===== config.mk =====
export PLATFORM = asap7
export DESIGN_NAME = arith_enc_ctrl
export DESIGN_NICKNAME = d
export VERILOG_FILES = /design/src/rtl/arith_enc_ctrl.sv
export SDC_FILE = /design/constraint.sdc
export NUM_CORES = 1
export LEC_CHECK = 0
export ABC_CLOCK_PERIOD_IN_PS = 210
export BUFFER_PORTS_ARGS = -buffer_cell BUFx3_ASAP7_75t_R
export CAP_MARGIN = 0
export CORE_MARGIN = 1.2
export CORE_UTILIZATION = 46
export CORNER = BC
export CTS_BUF_LIST = BUFx8_ASAP7_75t_R BUFx16f_ASAP7_75t_R
export DETAILED_ROUTE_END_ITERATION = 16
export GPL_TIMING_DRIVEN = 0
export PLACE_DENSITY_LB_ADDON = 0.1
export SYNTH_ARGS = -nofsm -noshare
export SYNTH_HDL_FRONTEND = slang
export SYNTH_SLANG_ARGS = --single-unit

===== constraint.sdc =====
# times in ps, capacitances in fF
create_clock -name clk -period 210 [get_ports clk]
set_input_delay 10.5 -clock clk [delete_from_list [all_inputs] [get_ports clk]]
set_output_delay 10.5 -clock clk [all_outputs]
set_load 5 [all_outputs]

===== src/rtl/arith_enc_ctrl.sv =====
// Sequencing controller for the arithmetic-encoder interval datapath: issues a symbol to
// the bound_calc pair, latches the new interval, renormalises and streams out the code bits.
module arith_enc_ctrl #(
    parameter int unsigned BC_LAT = 5,
    parameter int unsigned PEND_W = 16
) (
    input  logic        clk,
    input  logic        rst,
    input  logic        sym_valid,
    output logic        sym_ready,
    input  logic [15:0] sym_prob_upper,
    input  logic [15:0] sym_prob_lower,
    input  logic [16:0] sym_inv_total,
    input  logic        sym_last,
    output logic [15:0] bc_work_upper,
    output logic [15:0] bc_work_lower,
    output logic [15:0] bc_prob_upper,
    output logic [15:0] bc_prob_lower,
    output logic [16:0] bc_prob_range,
    input  logic [15:0] bc_upper_res,
    input  logic [15:0] bc_lower_res,
    output logic        bit_valid,
    input  logic        bit_ready,
    output logic        bit_out,
    output logic        done,
    output logic        pend_ovf
);

    localparam int unsigned CNT_W = $clog2(BC_LAT + 1);

    typedef enum logic [2:0] {IDLE, CALC, RENORM, EMIT, FLUSH, FDONE} state_t;

    state_t            state;
    logic [15:0]       work_upper;
    logic [15:0]       work_lower;
    logic [PEND_W-1:0] pending;
    logic [PEND_W-1:0] emit_rem;
    logic [CNT_W-1:0]  lat_cnt;
    logic              last_r;
    logic              emit_bit;
    logic              flushing;

    logic              e1;
    logic              e2;
    logic              e3;
    logic              pend_sat;
    logic [PEND_W-1:0] pend_inc;
    logic [15:0]       e3_upper;
    logic [15:0]       e3_lower;

    always_comb begin
        e1       = ~work_upper[15] & ~work_lower[15];
        e2       = work_upper[15] & work_lower[15];
        e3       = (work_lower[15:14] == 2'b01) && (work_upper[15:14] == 2'b10);
        pend_sat = &pending;
        pend_inc = pend_sat ? pending : pending + 1'b1;
        e3_upper = work_upper - 16'h4000;
        e3_lower = work_lower - 16'h4000;
    end

    always_ff @(posedge clk) begin
        if (rst) begin
            state         <= IDLE;
            work_upper    <= '1;
            work_lower    <= '0;
            pending       <= '0;
            emit_rem      <= '0;
            lat_cnt       <= '0;
            last_r        <= 1'b0;
            emit_bit      <= 1'b0;
            flushing      <= 1'b0;
            sym_ready     <= 1'b1;
            bit_valid     <= 1'b0;
            bit_out       <= 1'b0;
            done          <= 1'b0;
            pend_ovf      <= 1'b0;
            bc_work_upper <= '0;
            bc_work_lower <= '0;
            bc_prob_upper <= '0;
            bc_prob_lower <= '0;
            bc_prob_range <= '0;
        end else begin
            done <= 1'b0;
            case (state)
                IDLE: begin
                    if (sym_valid && sym_ready) begin
                        bc_work_upper <= work_upper;
                        bc_work_lower <= work_lower;
                        bc_prob_upper <= sym_prob_upper;
                        bc_prob_lower <= sym_prob_lower;
                        bc_prob_range <= sym_inv_total;
                        last_r        <= sym_last;
                        lat_cnt       <= '0;
                        sym_ready     <= 1'b0;
                        state         <= CALC;
                    end
                end
                CALC: begin
                    if (lat_cnt == CNT_W'(BC_LAT - 1)) begin
                        work_upper <= bc_upper_res;
                        work_lower <= bc_lower_res;
                        state      <= RENORM;
                    end else begin
                        lat_cnt <= lat_cnt + 1'b1;
                    end
                end
                RENORM: begin
                    if (e1 || e2) begin
                        emit_bit  <= e2;
                        bit_out   <= e2;
                        bit_valid <= 1'b1;
                        emit_rem  <= pending;
                        flushing  <= 1'b0;
                        state     <= EMIT;
                    end else if (e3) begin
                        work_lower <= {e3_lower[14:0], 1'b0};
                        work_upper <= {e3_upper[14:0], 1'b1};
                        pending    <= pend_inc;
                        if (pend_sat)
                            pend_ovf <= 1'b1;
                    end else if (last_r) begin
                        state <= FLUSH;
                    end else begin
                        sym_ready <= 1'b1;
                        state     <= IDLE;
                    end
                end
                // emit_rem counts the complement bits still owed after the one on bit_out
                EMIT: begin
                    if (bit_ready) begin
                        if (emit_rem == '0) begin
                            bit_valid  <= 1'b0;
                            pending    <= '0;
                            work_lower <= {work_lower[14:0], 1'b0};
                            work_upper <= {work_upper[14:0], 1'b1};
                            if (flushing) begin
                                done  <= 1'b1;
                                state <= FDONE;
                            end else begin
                                state <= RENORM;
                            end
                        end else begin
                            emit_rem <= emit_rem - 1'b1;
                            bit_out  <= ~emit_bit;
                        end
                    end
                end
                FLUSH: begin
                    pending   <= pend_inc;
                    if (pend_sat)
                        pend_ovf <= 1'b1;
                    emit_bit  <= |work_lower[15:14];
                    bit_out   <= |work_lower[15:14];
                    bit_valid <= 1'b1;
                    emit_rem  <= pend_inc;
                    flushing  <= 1'b1;
                    state     <= EMIT;
                end
                FDONE: begin
                    work_upper <= '1;
                    work_lower <= '0;
                    pending    <= '0;
                    flushing   <= 1'b0;
                    sym_ready  <= 1'b1;
                    state      <= IDLE;
                end
                default: begin
                    sym_ready <= 1'b1;
                    state     <= IDLE;
                end
            endcase
        end
    end

endmodule


* Word level (Yosys, flattened, before mapping)
Index checks and enable logic that the tools add are counted.
** Storage, ports and cells
- Register bits after elaboration :: 159
- Word-level logic and storage cells :: 134
- Input bits :: 86
** Cells by class
- Bitwise gates (word level) :: 9
- Reduce and logical (&&, ||, !) cells :: 26
- Add/subtract/negate cells :: 5
- Eq/ne operators :: 20
- Mux-type cells :: 55
** Operator list (number)
- two-way mux 16 bit :: 18
- one-hot mux 16 bit (4 select lines) :: 3
- one-hot mux 16 bit (3 select lines) :: 1
- two-way mux 3 bit :: 10
- subtractor 15 bit, second input constant :: 2
- inequality test 2 bit, second input constant :: 11
- adder 16 x 1 -> 16 bit, second input constant :: 1
- logical NOT 16 bit :: 1
- AND reduction 16 bit :: 1
- subtractor 16 x 1 -> 16 bit, second input constant :: 1
- two-way mux 1 bit :: 15
- one-hot mux 3 bit (5 select lines) :: 1
- AND reduction 5 bit :: 3
- one-hot mux 1 bit (3 select lines) :: 4
- == test 3 bit, second input constant :: 3
- AND reduction 4 bit :: 2
- nonzero test 4 bit :: 2
- NOT 1 bit :: 7
- == test 3 x 2 -> 1 bit, second input constant :: 2
- one-hot mux 3 bit (2 select lines) :: 1
- AND reduction 2 bit :: 3
- AND reduction 3 bit :: 2
- AND reduction 6 bit :: 1
- nonzero test 3 bit :: 2
- 14 further kinds :: 18

* Longest topological paths before layout
Gate-level depths: netlist of run 1.
- Depth after elaboration :: 5
- Mapped depth :: 8
- Mapped depth without buffers :: 5

* Worst setup path after synthesis of run 1
Ideal clock, no wire load.
- Path type :: reg2reg
- Start point :: register emit_rem[5]
- End point :: register work_upper[10]
- Arrival time :: 202.5 ps
- Setup slack :: -4.3 ps
- Clock period less this slack :: 214.3 ps
- Required time :: 198.2 ps
- Path buffers :: 2
- Stages on the path, launching flop included :: 8
- Library setup time :: 11.8 ps
- Cells stage by stage :: DFFHQNx1 AND3x1 AND4x1 AO21x1 BUFx2 BUFx2 AND3x1 OAI21x1
** On the way
- Word-level cells in the longest chain between the ends :: 3
** Ends and longest elaborated chain
- start, declared :: line 37 : logic [PEND_W-1:0] emit_rem;
- start signal, assigned :: line 112 : emit_rem <= pending;
- start signal, assigned :: line 143 : emit_rem <= emit_rem - 1'b1;
- start signal, assigned :: line 155 : emit_rem <= pend_inc;
- logical NOT 16 bit :: line 131 : if (emit_rem == '0) begin
- inequality test 2 bit (no source line)
- AND reduction 6 bit (no source line)
- end signal, assigned :: line 100 : work_upper <= bc_upper_res;
- end signal, assigned :: line 117 : work_upper <= {e3_upper[14:0], 1'b1};
- end signal, assigned :: line 135 : work_upper <= {work_upper[14:0], 1'b1};
- end, declared :: line 34 : logic [15:0] work_upper;
Every way passes these cells.
A chain may end at the register's enable or synchronous reset.

* Final worst setup path of run 1
- Start point :: register work_lower[15]
- End point :: register emit_rem[15]
** On the way
- Word-level cells in the longest chain between the ends :: 5
- Elaborated cells between the ends (all ways) :: 6
- Those cells by class :: eq/ne (1); bitwise (3); reduce/logical (2)
** Ends and longest elaborated chain
- start, declared :: line 35 : logic [15:0] work_lower;
- start signal, assigned :: line 101 : work_lower <= bc_lower_res;
- start signal, assigned :: line 116 : work_lower <= {e3_lower[14:0], 1'b0};
- start signal, assigned :: line 134 : work_lower <= {work_lower[14:0], 1'b0};
- NOT 1 bit :: line 52 : e1 = ~work_upper[15] & ~work_lower[15];
- AND 1 bit :: line 52
- logical OR 1 bit * :: line 108 : if (e1 || e2) begin
- inequality test 2 bit (no source line) *
- AND reduction 4 bit (no source line) *
Every way passes the cells marked *; elsewhere a longest branch is shown, timed or not.

==> impl_metrics.py, run 1 <==
metrics = {
    "outcome": {
        "status": "finished, violations left",
        "failed_checks": "negative setup slack",
    },
    "die": {
        "start_util": 0.466,
        "die_w_um": 18.8,
        "ios": 172,
        "die_h_um": 18.8,
        "core_area_um2": 264,
        "num_rows": 60,
        "dieArea_um2": 352,
    },
    "setup_path": {
        "worst_r2r_startpoint": "work_lower[15]$_SDFFE_PP0P_",
        "path_class": "flop to flop",
        "cp.arrival_ps": 273,
        "critPathLaunchType": "flop",
        "crit_path_end": "emit_rem[15]$_SDFFE_PP0P_",
        "rr_endpoint": "emit_rem[15]$_SDFFE_PP0P_",
        "rr_worst_depth": 7,
        "slowest_delay_ps": 38,
        "worstPathCellList": "BUFx6f -> XOR2x1 -> OR4x1 -> OA211x2 -> BUFx6f -> OR4x1 -> OA211x2",
        "crit_start": "work_lower[15]$_SDFFE_PP0P_",
        "endpoint_kind": "flop",
        "r2r_setup_slack_ps": -10,
        "cp_max_fo": 5,
        "critPathSlowestCell": "DFFHQNx1",
        "worstPathRequired_ps": 264,
    },
    "synth": {
        "async_flop_share": 0,
        "synthesis.area_um2": 123,
        "ys_seq_area_frac": 0.377,
        "yosysWarningCount": 1,
        "synth_simple_gate_area_frac": 0.184,
        "synth_comb_area_leader": "compound AO/OA/AOI/OAI gates",
        "synth_xor_xnor_area_share": 0.0249,
        "yosys-top-cells-area": "DFFHQNx1, OA211x2, INVx1",
        "synth_top_flop_cell": "DFFHQNx1",
        "synthCells": 970,
        "synth_top_area_frac": 0.377,
        "synth_compound_area_frac": 0.313,
        "synthAdderAreaFrac": 0,
        "synth_fp_nets": 1056,
        "synth.distinct_cells": 36,
        "yosysTopAreaCell": "DFFHQNx1",
        "syn_avg_cell_area_um2": 0.127,
        "synth-seq-cells": 159,
    },
    "timing": {
        "hold_viol_final": 0,
        "fmax_mhz": 4550,
        "fin_skew_ps": 12.3,
        "post-route-period-util": 1.05,
        "max-slew-margin-rel": 0.825,
        "final.setup.tns_ps": -92.2,
        "min_period_ps": 220,
        "setup_viol_count_final": 23,
        "worst_pin_slew_ps": 56.1,
        "setup_ws_ps": -9.57,
        "maxSlewViolCount": 0,
        "rsz0062_at_grt": "true",
    },
    "global_route": {
        "grt_util_all_layers": 0.110,
        "grt_overflow": 0,
        "grt_pass1_vias": 9653,
        "grt_max_degree": 19,
        "grt_pass1_wl_um": 4960,
        "use_m2": 0.273,
        "use_m4": 0.0236,
        "grt-busiest-layer": "M2",
        "grt_use_m3": 0.213,
    },
    "detailed_routing": {
        "wl_per_cell_um": 2.20,
        "route.detailed.drc": 0,
        "ant_nets": 0,
        "vias": 10710,
        "first_pass_iters": 4,
        "routed_wl_um": 3270,
        "viasPerCell": 7.20,
        "drt-initial-drc-count": 264,
    },
    "clocking": {
        "ctsHtreeMaxLevel": 4,
        "clock_path_buffers": 2,
        "clock_latency_ps": 65,
        "cts_tree": "built",
        "clk_pin_slew_ps": 13,
        "cts_made_buffers": 17,
        "cts_num_sinks": 159,
        "cts_root_buf": "BUFx8",
    },
    "finish": {
        "fillers": 1407,
        "final_cells": 1487,
        "diodes": 0,
        "nets": 1440,
        "area_growth_pct": 36.2,
        "drive_above_1_share": 0.569,
    },
    "placement": {
        "port_buffers": 170,
        "hpwl_um": 2250,
        "placedCellCount": 1260,
        "place_congestion": 0.587,
    },
    "power_and_ir_drop": {
        "max-vdd-ir-drop_mv": 20.5,
        "power_density_nw_per_um2": 44700,
        "p_leak_uw": 0.115,
    },
    "flow_run": {
        "drv_cap": 0,
    },
    "hold_path": {
        "hold_path_class": "input port to flop",
    },
}
per-stage QoR:
step	area (µm²)	worst slack, ps	power [µW]	utilization	hold slack, ps
2_1_floorplan	123	-1.03	5040	-	21.6
3_3_place_gp	142	-27.2	5670	0.536	32.8
3_5_place_dp	142	-25.9	5680	0.536	32.9
4_1_cts	165	-6.02	7380	0.625	0.195
5_1_grt	168	-9.12	7700	0.635	0.481
6_report	168	-9.57	7490	0.635	1.61
cell families after synthesis:
kind of cell	count (synthesis)
AND/OR/NAND/NOR	249
buffers and inverters	220
flip-flops	159
AO/OA/AOI/OAI	323
XOR/XNOR	19
critical path: cells and delay by family, from the launching register on:
| family | cells | cell delay [ps] |
|---|---|---|
| flip-flops | 1 | 38 |
| AND/OR/NAND/NOR | 2 | 53 |
| buffers and inverters | 2 | 35 |
| XOR/XNOR | 1 | 17 |
| AO/OA/AOI/OAI | 2 | 62 |
layout make-up:
class | instances | area (µm²) | share of cell area
multi-input cells | 591 | 64.9 | 0.387
flip-flops and latches | 159 | 46.5 | 0.277
repair buffers | 367 | 29.7 | 0.177
plain buffers | 84 | 7.68 | 0.0458
clock buffers | 19 | 5.95 | 0.0355
inverters | 134 | 5.90 | 0.0352
clock inverters | 13 | 3.51 | 0.0210
well taps | 120 | 3.50 | 0.0209
synth_stat cells (4+ instances only):
| library cell | count |
|---|---|
| AND2x2 | 17 |
| AND3x1 | 30 |
| AND4x1 | 16 |
| AO21x1 | 40 |
| AO221x1 | 11 |
| AO32x1 | 4 |
| AOI211x1 | 19 |
| AOI21x1 | 32 |
| AOI221x1 | 8 |
| BUFx2 | 74 |
| BUFx3 | 8 |
| BUFx6f | 4 |
| DFFHQNx1 | 159 |
| INVx1 | 134 |
| NAND2x1 | 60 |
| NOR2x1 | 7 |
| OA211x2 | 116 |
| OA21x2 | 57 |
| OAI21x1 | 23 |
| OR2x2 | 58 |
| OR3x1 | 38 |
| OR4x1 | 15 |
| XNOR2x2 | 13 |
| XOR2x2 | 5 |
state kept, by name, summed over array words and instances, names as in the netlist, 3 cells and up:
name and cells:
pending 16, bc_prob_range 17, bc_prob_lower 16, bc_prob_upper 16, bc_work_upper 16, lat_cnt 3, work_lower 16, emit_rem 16
work_upper 16, state 3, bc_work_lower 16
worst min-delay path by stage:
stage / startpoint / end / slack [ps] / cells past startpoint
after floorplan: sym_last / last_r$_SDFFE_PP0P_ / 22 / 1
after global placement: sym_last / last_r$_SDFFE_PP0P_ / 33 / 2
after detailed placement: sym_last / last_r$_SDFFE_PP0P_ / 33 / 2
after CTS: sym_prob_upper[9] / bc_prob_upper[9]$_SDFFE_PP0P_ / 0.2 / 4
after global routing: sym_prob_upper[9] / bc_prob_upper[9]$_SDFFE_PP0P_ / 0.5 / 4
final: bc_lower_res[1] / work_lower[1]$_SDFFE_PP0P_ / 2 / 6
what timing repair did:
item                       in CTS  in global routing
hold endpoints to repair      101                  9
setup buffers                  19                 12
pin swaps                       7                 11
resized for setup              41                 27
setup endpoints to repair     106                122
hold buffers                  155                  9
gates cloned                    1                  1
placed cells by master (no fill, tap or decap), types with 28 or more instances in the layout:
| cell type | count |
|---|---|
| BUFx3 | 217 |
| BUFx2 | 214 |
| DFFHQNx1 | 151 |
| INVx1 | 131 |
| OA211x2 | 116 |
| NAND2x1 | 59 |
| OR2x2 | 58 |
| OA21x2 | 57 |
| AO21x1 | 39 |
| OR3x1 | 38 |
| AOI21x1 | 32 |
| AND3x1 | 28 |
routing by layer:
metal,vias up,routed length [µm]
M3,718,1490
M2,5747,1320
M7,-,0
M6,0,0
M4,109,355
M5,0,106
M1,4136,-
report_power, final:
group / internal, µW / switching, µW / leakage, µW
Sequential: 1800 / 221 / 0.0257
Clock: 885 / 647 / 0.00757
Combinational: 2000 / 1940 / 0.0819
Total: 4680 / 2810 / 0.115
Power figures use the tool's default switching activity.
==> run 2: changes to the inputs <==
--- a/config.mk
+++ b/config.mk
@@ -5,7 +5,7 @@
 export SDC_FILE = /design/constraint.sdc
 export NUM_CORES = 1
 export LEC_CHECK = 0
-export ABC_CLOCK_PERIOD_IN_PS = 210
+export ABC_CLOCK_PERIOD_IN_PS = 180
 export BUFFER_PORTS_ARGS = -buffer_cell BUFx3_ASAP7_75t_R
 export CAP_MARGIN = 0
 export CORE_MARGIN = 1.2
@@ -15,6 +15,7 @@
 export DETAILED_ROUTE_END_ITERATION = 16
 export GPL_TIMING_DRIVEN = 0
 export PLACE_DENSITY_LB_ADDON = 0.1
+export SETUP_SLACK_MARGIN = 5.0
 export SYNTH_ARGS = -nofsm -noshare
 export SYNTH_HDL_FRONTEND = slang
 export SYNTH_SLANG_ARGS = --single-unit
==> constraint.sdc (replaced) <==
# times in ps, capacitances in fF
create_clock -name clk -period 180 [get_ports clk]
set_input_delay 9 -clock clk [delete_from_list [all_inputs] [get_ports clk]]
set_output_delay 9 -clock clk [all_outputs]
set_load 5 [all_outputs]
==> run 2 against run 1 <==
Net effect: the flow still finishes with violations (negative setup slack); flip-flop and latch count is the same; clock power grew 14%; worst hold slack gained 0.38 ps; global-route usage grew 0.51 points; critical path type unchanged; largest cell class unchanged; highest routed layer unchanged.
==> impl_metrics.py, run 2 (synthesis gave the netlist of run 1 again) <==
metrics = {
    "outcome": {
        "status": "finished, violations left",
        "failed_checks": "negative setup slack",
    },
    "global_route": {
        "grt_overflow": 0,
        "grt_use_m3": 0.221,
        "grt_pass1_wl_um": 5180,
        "grt-busiest-layer": "M2",
        "use_m2": 0.289,
        "grt_max_degree": 17,
        "use_m4": 0.0249,
        "grt_util_all_layers": 0.115,
        "grt_pass1_vias": 9833,
    },
    "timing": {
        "min_period_ps": 215,
        "final.setup.tns_ps": -2655,
        "setup_viol_count_final": 151,
        "maxSlewViolCount": 0,
        "setup_ws_ps": -35.3,
        "max-slew-margin-rel": 0.809,
        "rsz0062_at_grt": "true",
        "timing.hold.ws_ps": 2.00,
        "fmax_mhz": 4640,
        "post-route-period-util": 1.20,
        "hold_viol_final": 0,
        "fin_skew_ps": 7.36,
        "worst_pin_slew_ps": 61.0,
    },
    "setup_path": {
        "worstPathCellList": "BUFx6f -> XOR2x1 -> OR4x1 -> OA211x2 -> BUFx6f -> OR4x1 -> OA211x2",
        "path_class": "flop to flop",
        "endpoint_kind": "flop",
        "cp.arrival_ps": 266,
        "slowest_delay_ps": 40,
        "worstPathRequired_ps": 231,
        "critPathSlowestCell": "DFFHQNx1",
        "cp_max_fo": 7,
        "critPathLaunchType": "flop",
    },
    "finish": {
        "area_growth_pct": 47.1,
        "nets": 1518,
        "fin_util": 0.685,
        "final_cell_mix": "BUFx3, BUFx2, DFFHQNx1",
        "drive_above_1_share": 0.602,
        "largest-register": "bc_prob_range",
        "final_common_cell": "BUFx3",
        "fillers": 1277,
        "postLayoutCellArea_um2": 181,
        "diodes": 0,
        "largest_register_ffs": 17,
    },
    "clocking": {
        "cts_tree": "built",
        "cts_num_sinks": 159,
        "clock_path_buffers": 2,
        "clk_pin_slew_ps": 13,
        "cts_root_buf": "BUFx8",
        "clock_latency_ps": 62,
        "cts_made_buffers": 17,
        "ctsHtreeMaxLevel": 4,
    },
    "die": {
        "dieArea_um2": 352,
        "die_w_um": 18.8,
        "core_area_um2": 264,
        "die_h_um": 18.8,
        "start_util": 0.466,
        "num_rows": 60,
        "ios": 172,
    },
    "detailed_routing": {
        "vias": 11197,
        "wl_per_cell_um": 2.26,
        "first_pass_iters": 4,
        "routed_wl_um": 3540,
        "viasPerCell": 7.15,
        "drt-initial-drc-count": 257,
        "route.detailed.drc": 0,
        "ant_nets": 0,
    },
    "power_and_ir_drop": {
        "p_leak_uw": 0.134,
        "power_density_nw_per_um2": 54000,
        "p_total_uw": 9780,
        "max-vdd-ir-drop_mv": 22.6,
    },
    "placement": {
        "place_congestion": 0.585,
        "hpwl_um": 2230,
        "place_area_um2": 144,
        "port_buffers": 170,
    },
    "flow_run": {
        "drv_cap": 0,
    },
    "hold_path": {
        "hold_path_class": "input port to flop",
    },
}
[run 2: what timing repair did]
item,in CTS,in global routing
resized for setup,120,68
pin swaps,30,39
endpoints found under the hold margin,103,0
endpoints found under the setup margin,158,157
cloned,15,14
setup buffers,68,28
hold buffers,155,0
[run 2: final cells by class]
cell class	instances	area, µm²	share of cell area
clock inverter	12	2.35	0.0130
sequential	159	46.6	0.257
clock buffer	20	6.12	0.0338
multi-input combinational	591	65.8	0.363
tap	120	3.50	0.0193
buffer	83	10.6	0.0585
inverter	134	5.99	0.0331
timing repair buffer	446	40.2	0.222
[run 2: worst paths after layout]
kind	from	endpoint	slack (ps)	cells past startpoint
max	work_upper[15]$_SDFFE_PP1P_	emit_rem[15]$_SDFFE_PP0P_	-35	7
min	sym_prob_lower[1]	bc_prob_lower[1]$_SDFFE_PP0P_	2	4
max reg2reg	work_upper[15]$_SDFFE_PP1P_	emit_rem[15]$_SDFFE_PP0P_	-35	7
min reg2reg	pending[15]$_SDFFE_PP0P_	pending[15]$_SDFFE_PP0P_	43	1
[run 2: critical path, delay by kind of cell (launching register included)]
kind / cells / cell delay [ps]
AO/OA/AOI/OAI: 2 / 64
AND/OR/NAND/NOR: 2 / 47
flip-flops: 1 / 40
buffers and inverters: 2 / 37
XOR/XNOR: 1 / 17
[run 2: report_power, final]
group	switching (µW)	internal (µW)
Combinational	2560	3140
Sequential	238	2100
Clock	708	1030
[run 2: metal layers]
layer	routed length, µm	part of all wire	up-vias
M1	-	-	4292
M2	1360	0.38	6020
M3	1670	0.47	790
M4	428	0.12	95
M5	85	0.024	0
M6	0	0	0
M7	0	0	-
[run 2: stage by stage]
step / setup slack [ps] / cells
3_5_place_dp: -49.1 / 1260
3_3_place_gp: -49.0 / 1260
6_report: -35.3 / 1565
5_1_grt: -37.7 / 1565
4_1_cts: -29.0 / 1528
2_1_floorplan: -30.9 / 970
==> run 3: changes to the inputs <==
--- a/config.mk
+++ b/config.mk
@@ -9,13 +9,14 @@
 export BUFFER_PORTS_ARGS = -buffer_cell BUFx3_ASAP7_75t_R
 export CAP_MARGIN = 0
 export CORE_MARGIN = 1.2
-export CORE_UTILIZATION = 46
+export CORE_UTILIZATION = 30
 export CORNER = BC
 export CTS_BUF_LIST = BUFx8_ASAP7_75t_R BUFx16f_ASAP7_75t_R
 export DETAILED_ROUTE_END_ITERATION = 16
 export GPL_TIMING_DRIVEN = 0
 export PLACE_DENSITY_LB_ADDON = 0.1
 export SETUP_SLACK_MARGIN = 5.0
+export SLEW_MARGIN = 20
 export SYNTH_ARGS = -nofsm -noshare
 export SYNTH_HDL_FRONTEND = slang
 export SYNTH_SLANG_ARGS = --single-unit
==> constraint.sdc (replaced) <==
# times in ps, capacitances in fF
create_clock -name clk -period 180 [get_ports clk]
set_input_delay 18 -clock clk [delete_from_list [all_inputs] [get_ports clk]]
set_output_delay 18 -clock clk [all_outputs]
set_load 5 [all_outputs]
==> run 3 against run 2 <==
Net effect: the flow still finishes with violations (negative setup slack); cell count decreased by 4.0%; global-route usage fell by 2.8 points; maximum frequency shrank 0.42%; final area decreased by 4.3%; flip-flop and latch count unchanged; die area rose by 46%; critical endpoint unchanged; largest cell class unchanged; largest power group unchanged.
==> impl_metrics.py, run 3 (synthesis gave the netlist of run 1 again) <==
metrics = {
    "clocking": {
        "clock_path_buffers": 2,
        "clk_pin_slew_ps": 10,
        "cts_tree": "built",
        "cts_num_sinks": 159,
        "clock_latency_ps": 62,
        "cts_root_buf": "BUFx8",
        "ctsHtreeMaxLevel": 4,
        "cts_made_buffers": 17,
    },
    "outcome": {
        "status": "finished, violations left",
        "failed_checks": "negative setup slack",
    },
    "power_and_ir_drop": {
        "power_density_nw_per_um2": 54200,
        "p_switching_uw": 3360,
        "p_leak_uw": 0.128,
        "comb_power_share": 0.584,
        "p_sw_frac": 0.358,
        "p_seq_frac": 0.250,
        "pwr-share-clk": 0.166,
        "max-vdd-ir-drop_mv": 15.1,
        "p_int_uw": 6020,
    },
    "die": {
        "dieArea_um2": 513,
        "core_area_um2": 404,
        "num_rows": 74,
        "die_w_um": 22.7,
        "die_h_um": 22.7,
        "start_util": 0.305,
        "ios": 172,
    },
    "setup_path": {
        "cp_max_fo": 7,
        "cp.arrival_ps": 269,
        "worstPathCellList": "BUFx6f -> XOR2x1 -> OR4x1 -> OA211x2 -> BUFx6f -> OR4x1 -> OA211x2",
        "critPathTopFamily": "compound AO/OA/AOI/OAI gates",
        "rr_endpoint": "emit_rem[15]$_SDFFE_PP0P_",
        "path_class": "flop to flop",
        "worst_r2r_startpoint": "work_upper[15]$_SDFFE_PP1P_",
        "critPathLaunchType": "flop",
        "rr_worst_depth": 7,
        "crit_start": "work_upper[15]$_SDFFE_PP1P_",
        "worstPathRequired_ps": 233,
        "endpoint_kind": "flop",
        "cp.buffers_inverters": 2,
        "critPathSlowestCell": "OA211x2",
        "slowest_delay_ps": 41,
        "r2r_setup_slack_ps": -36,
    },
    "global_route": {
        "grt_pass1_wl_um": 5550,
        "grt_max_degree": 17,
        "grt_overflow": 0,
        "grt_util_all_layers": 0.0868,
        "grt_pass1_vias": 9607,
    },
    "timing": {
        "worst_pin_slew_ps": 56.0,
        "setup_ws_ps": -36.2,
        "hold_viol_final": 0,
        "min_period_ps": 216,
        "rsz0062_at_grt": "true",
        "max-slew-margin-rel": 0.825,
        "post-route-period-util": 1.20,
        "maxSlewViolCount": 0,
        "fin_skew_ps": 7.23,
        "setup_viol_count_final": 155,
        "fmax_mhz": 4630,
    },
    "finish": {
        "fillers": 2027,
        "largest-register": "bc_prob_range",
        "register_area_um2": 46.6,
        "final_common_cell": "BUFx3",
        "multi_input_area_um2": 65.7,
        "largest_register_ffs": 17,
        "postLayoutCellArea_um2": 173,
        "nets": 1431,
        "diodes": 0,
        "drive_above_1_share": 0.575,
        "final_cells": 1503,
        "area_growth_pct": 40.7,
        "final_cell_mix": "BUFx3, DFFHQNx1, INVx1",
    },
    "detailed_routing": {
        "route.detailed.drc": 0,
        "first_pass_iters": 4,
        "drt-initial-drc-count": 167,
        "ant_nets": 0,
        "wl_per_cell_um": 2.53,
        "routed_wl_um": 3800,
        "viasPerCell": 6.97,
        "vias": 10474,
    },
    "placement": {
        "place_congestion": 0.556,
        "place_area_um2": 145,
        "port_buffers": 170,
        "placedCellCount": 1288,
        "hpwl_um": 2580,
    },
    "hold_path": {
        "hold_path_class": "input port to flop",
        "min_from": "bc_upper_res[12]",
        "hold_end": "work_upper[12]$_SDFFE_PP1P_",
        "whs_path_depth": 5,
    },
    "flow_run": {
        "drv_cap": 0,
    },
}
run 3: cell count changes in the layout (fill, tap and decap cells not counted), sizes merged:
cell,before,now
INV,141,143
BUF,549,462
CKINVDC,5,0
run 3: worst max path at each step:
stage,to,depth (start not counted)
after global placement,emit_rem[7]$_SDFFE_PP0P_,6
after global routing,work_lower[15]$_SDFFE_PP0P_,7
after CTS,pending[10]$_SDFFE_PP0P_,7
after floorplan,emit_rem[15]$_SDFFE_PP0P_,7
final,emit_rem[15]$_SDFFE_PP0P_,7
after detailed placement,work_upper[14]$_SDFFE_PP1P_,7
run 3: final cells by class:
type | instances | share of cell area
clock inverter | 9 | 0.00312
sequential | 159 | 0.269
buffer | 82 | 0.0612
timing repair buffer | 360 | 0.194
multi-input combinational | 591 | 0.379
tap | 148 | 0.0249
inverter | 134 | 0.0346
clock buffer | 20 | 0.0345
run 3: power by group through the flow:
stage,Combinational (µW),Clock (µW),Sequential (µW)
4_1_cts,5290,1580,2350
5_1_grt,5670,1630,2360
3_3_place_gp,4440,0,2420
6_report,5480,1560,2340
2_1_floorplan,3670,0,2380
3_5_place_dp,4440,0,2410
run 3: stage by stage:
stage	utilization	total power (µW)	worst slack (ps)	TNS (ps)	hold WS, ps
6_report	0.429	9390	-36.2	-3719	2.85
5_1_grt	0.429	9660	-39.0	-4386	0.513
4_1_cts	0.417	9210	-29.5	-2359	0.278
3_5_place_dp	0.359	6860	-52.9	-4427	40.5
3_3_place_gp	0.359	6860	-53.2	-4428	40.4
2_1_floorplan	-	6050	-30.9	-2024	29.1
run 3: worst min-delay path, stage by stage:
cell and delay (ps):
BUFx3 10, INVx1 4, OA211x2 17, AND3x1 18, OAI21x1 7
run 3: timing repair:
item	4_1_cts	5_1_grt
setup endpoints to repair	158	158
setup buffers	54	28
hold buffers	87	1
gates cloned	18	7
pin swaps	20	44
resized for setup	120	65
hold endpoints to repair	86	1
run 3: metal layers:
layer,routed length [µm],part of all wire,track usage
M2,1730,0.45,0.219
M3,1700,0.45,0.161
M4,286,0.075,0.0258
M5,91,0.024,0.0179
M6,0,0,0
M7,0,0,0
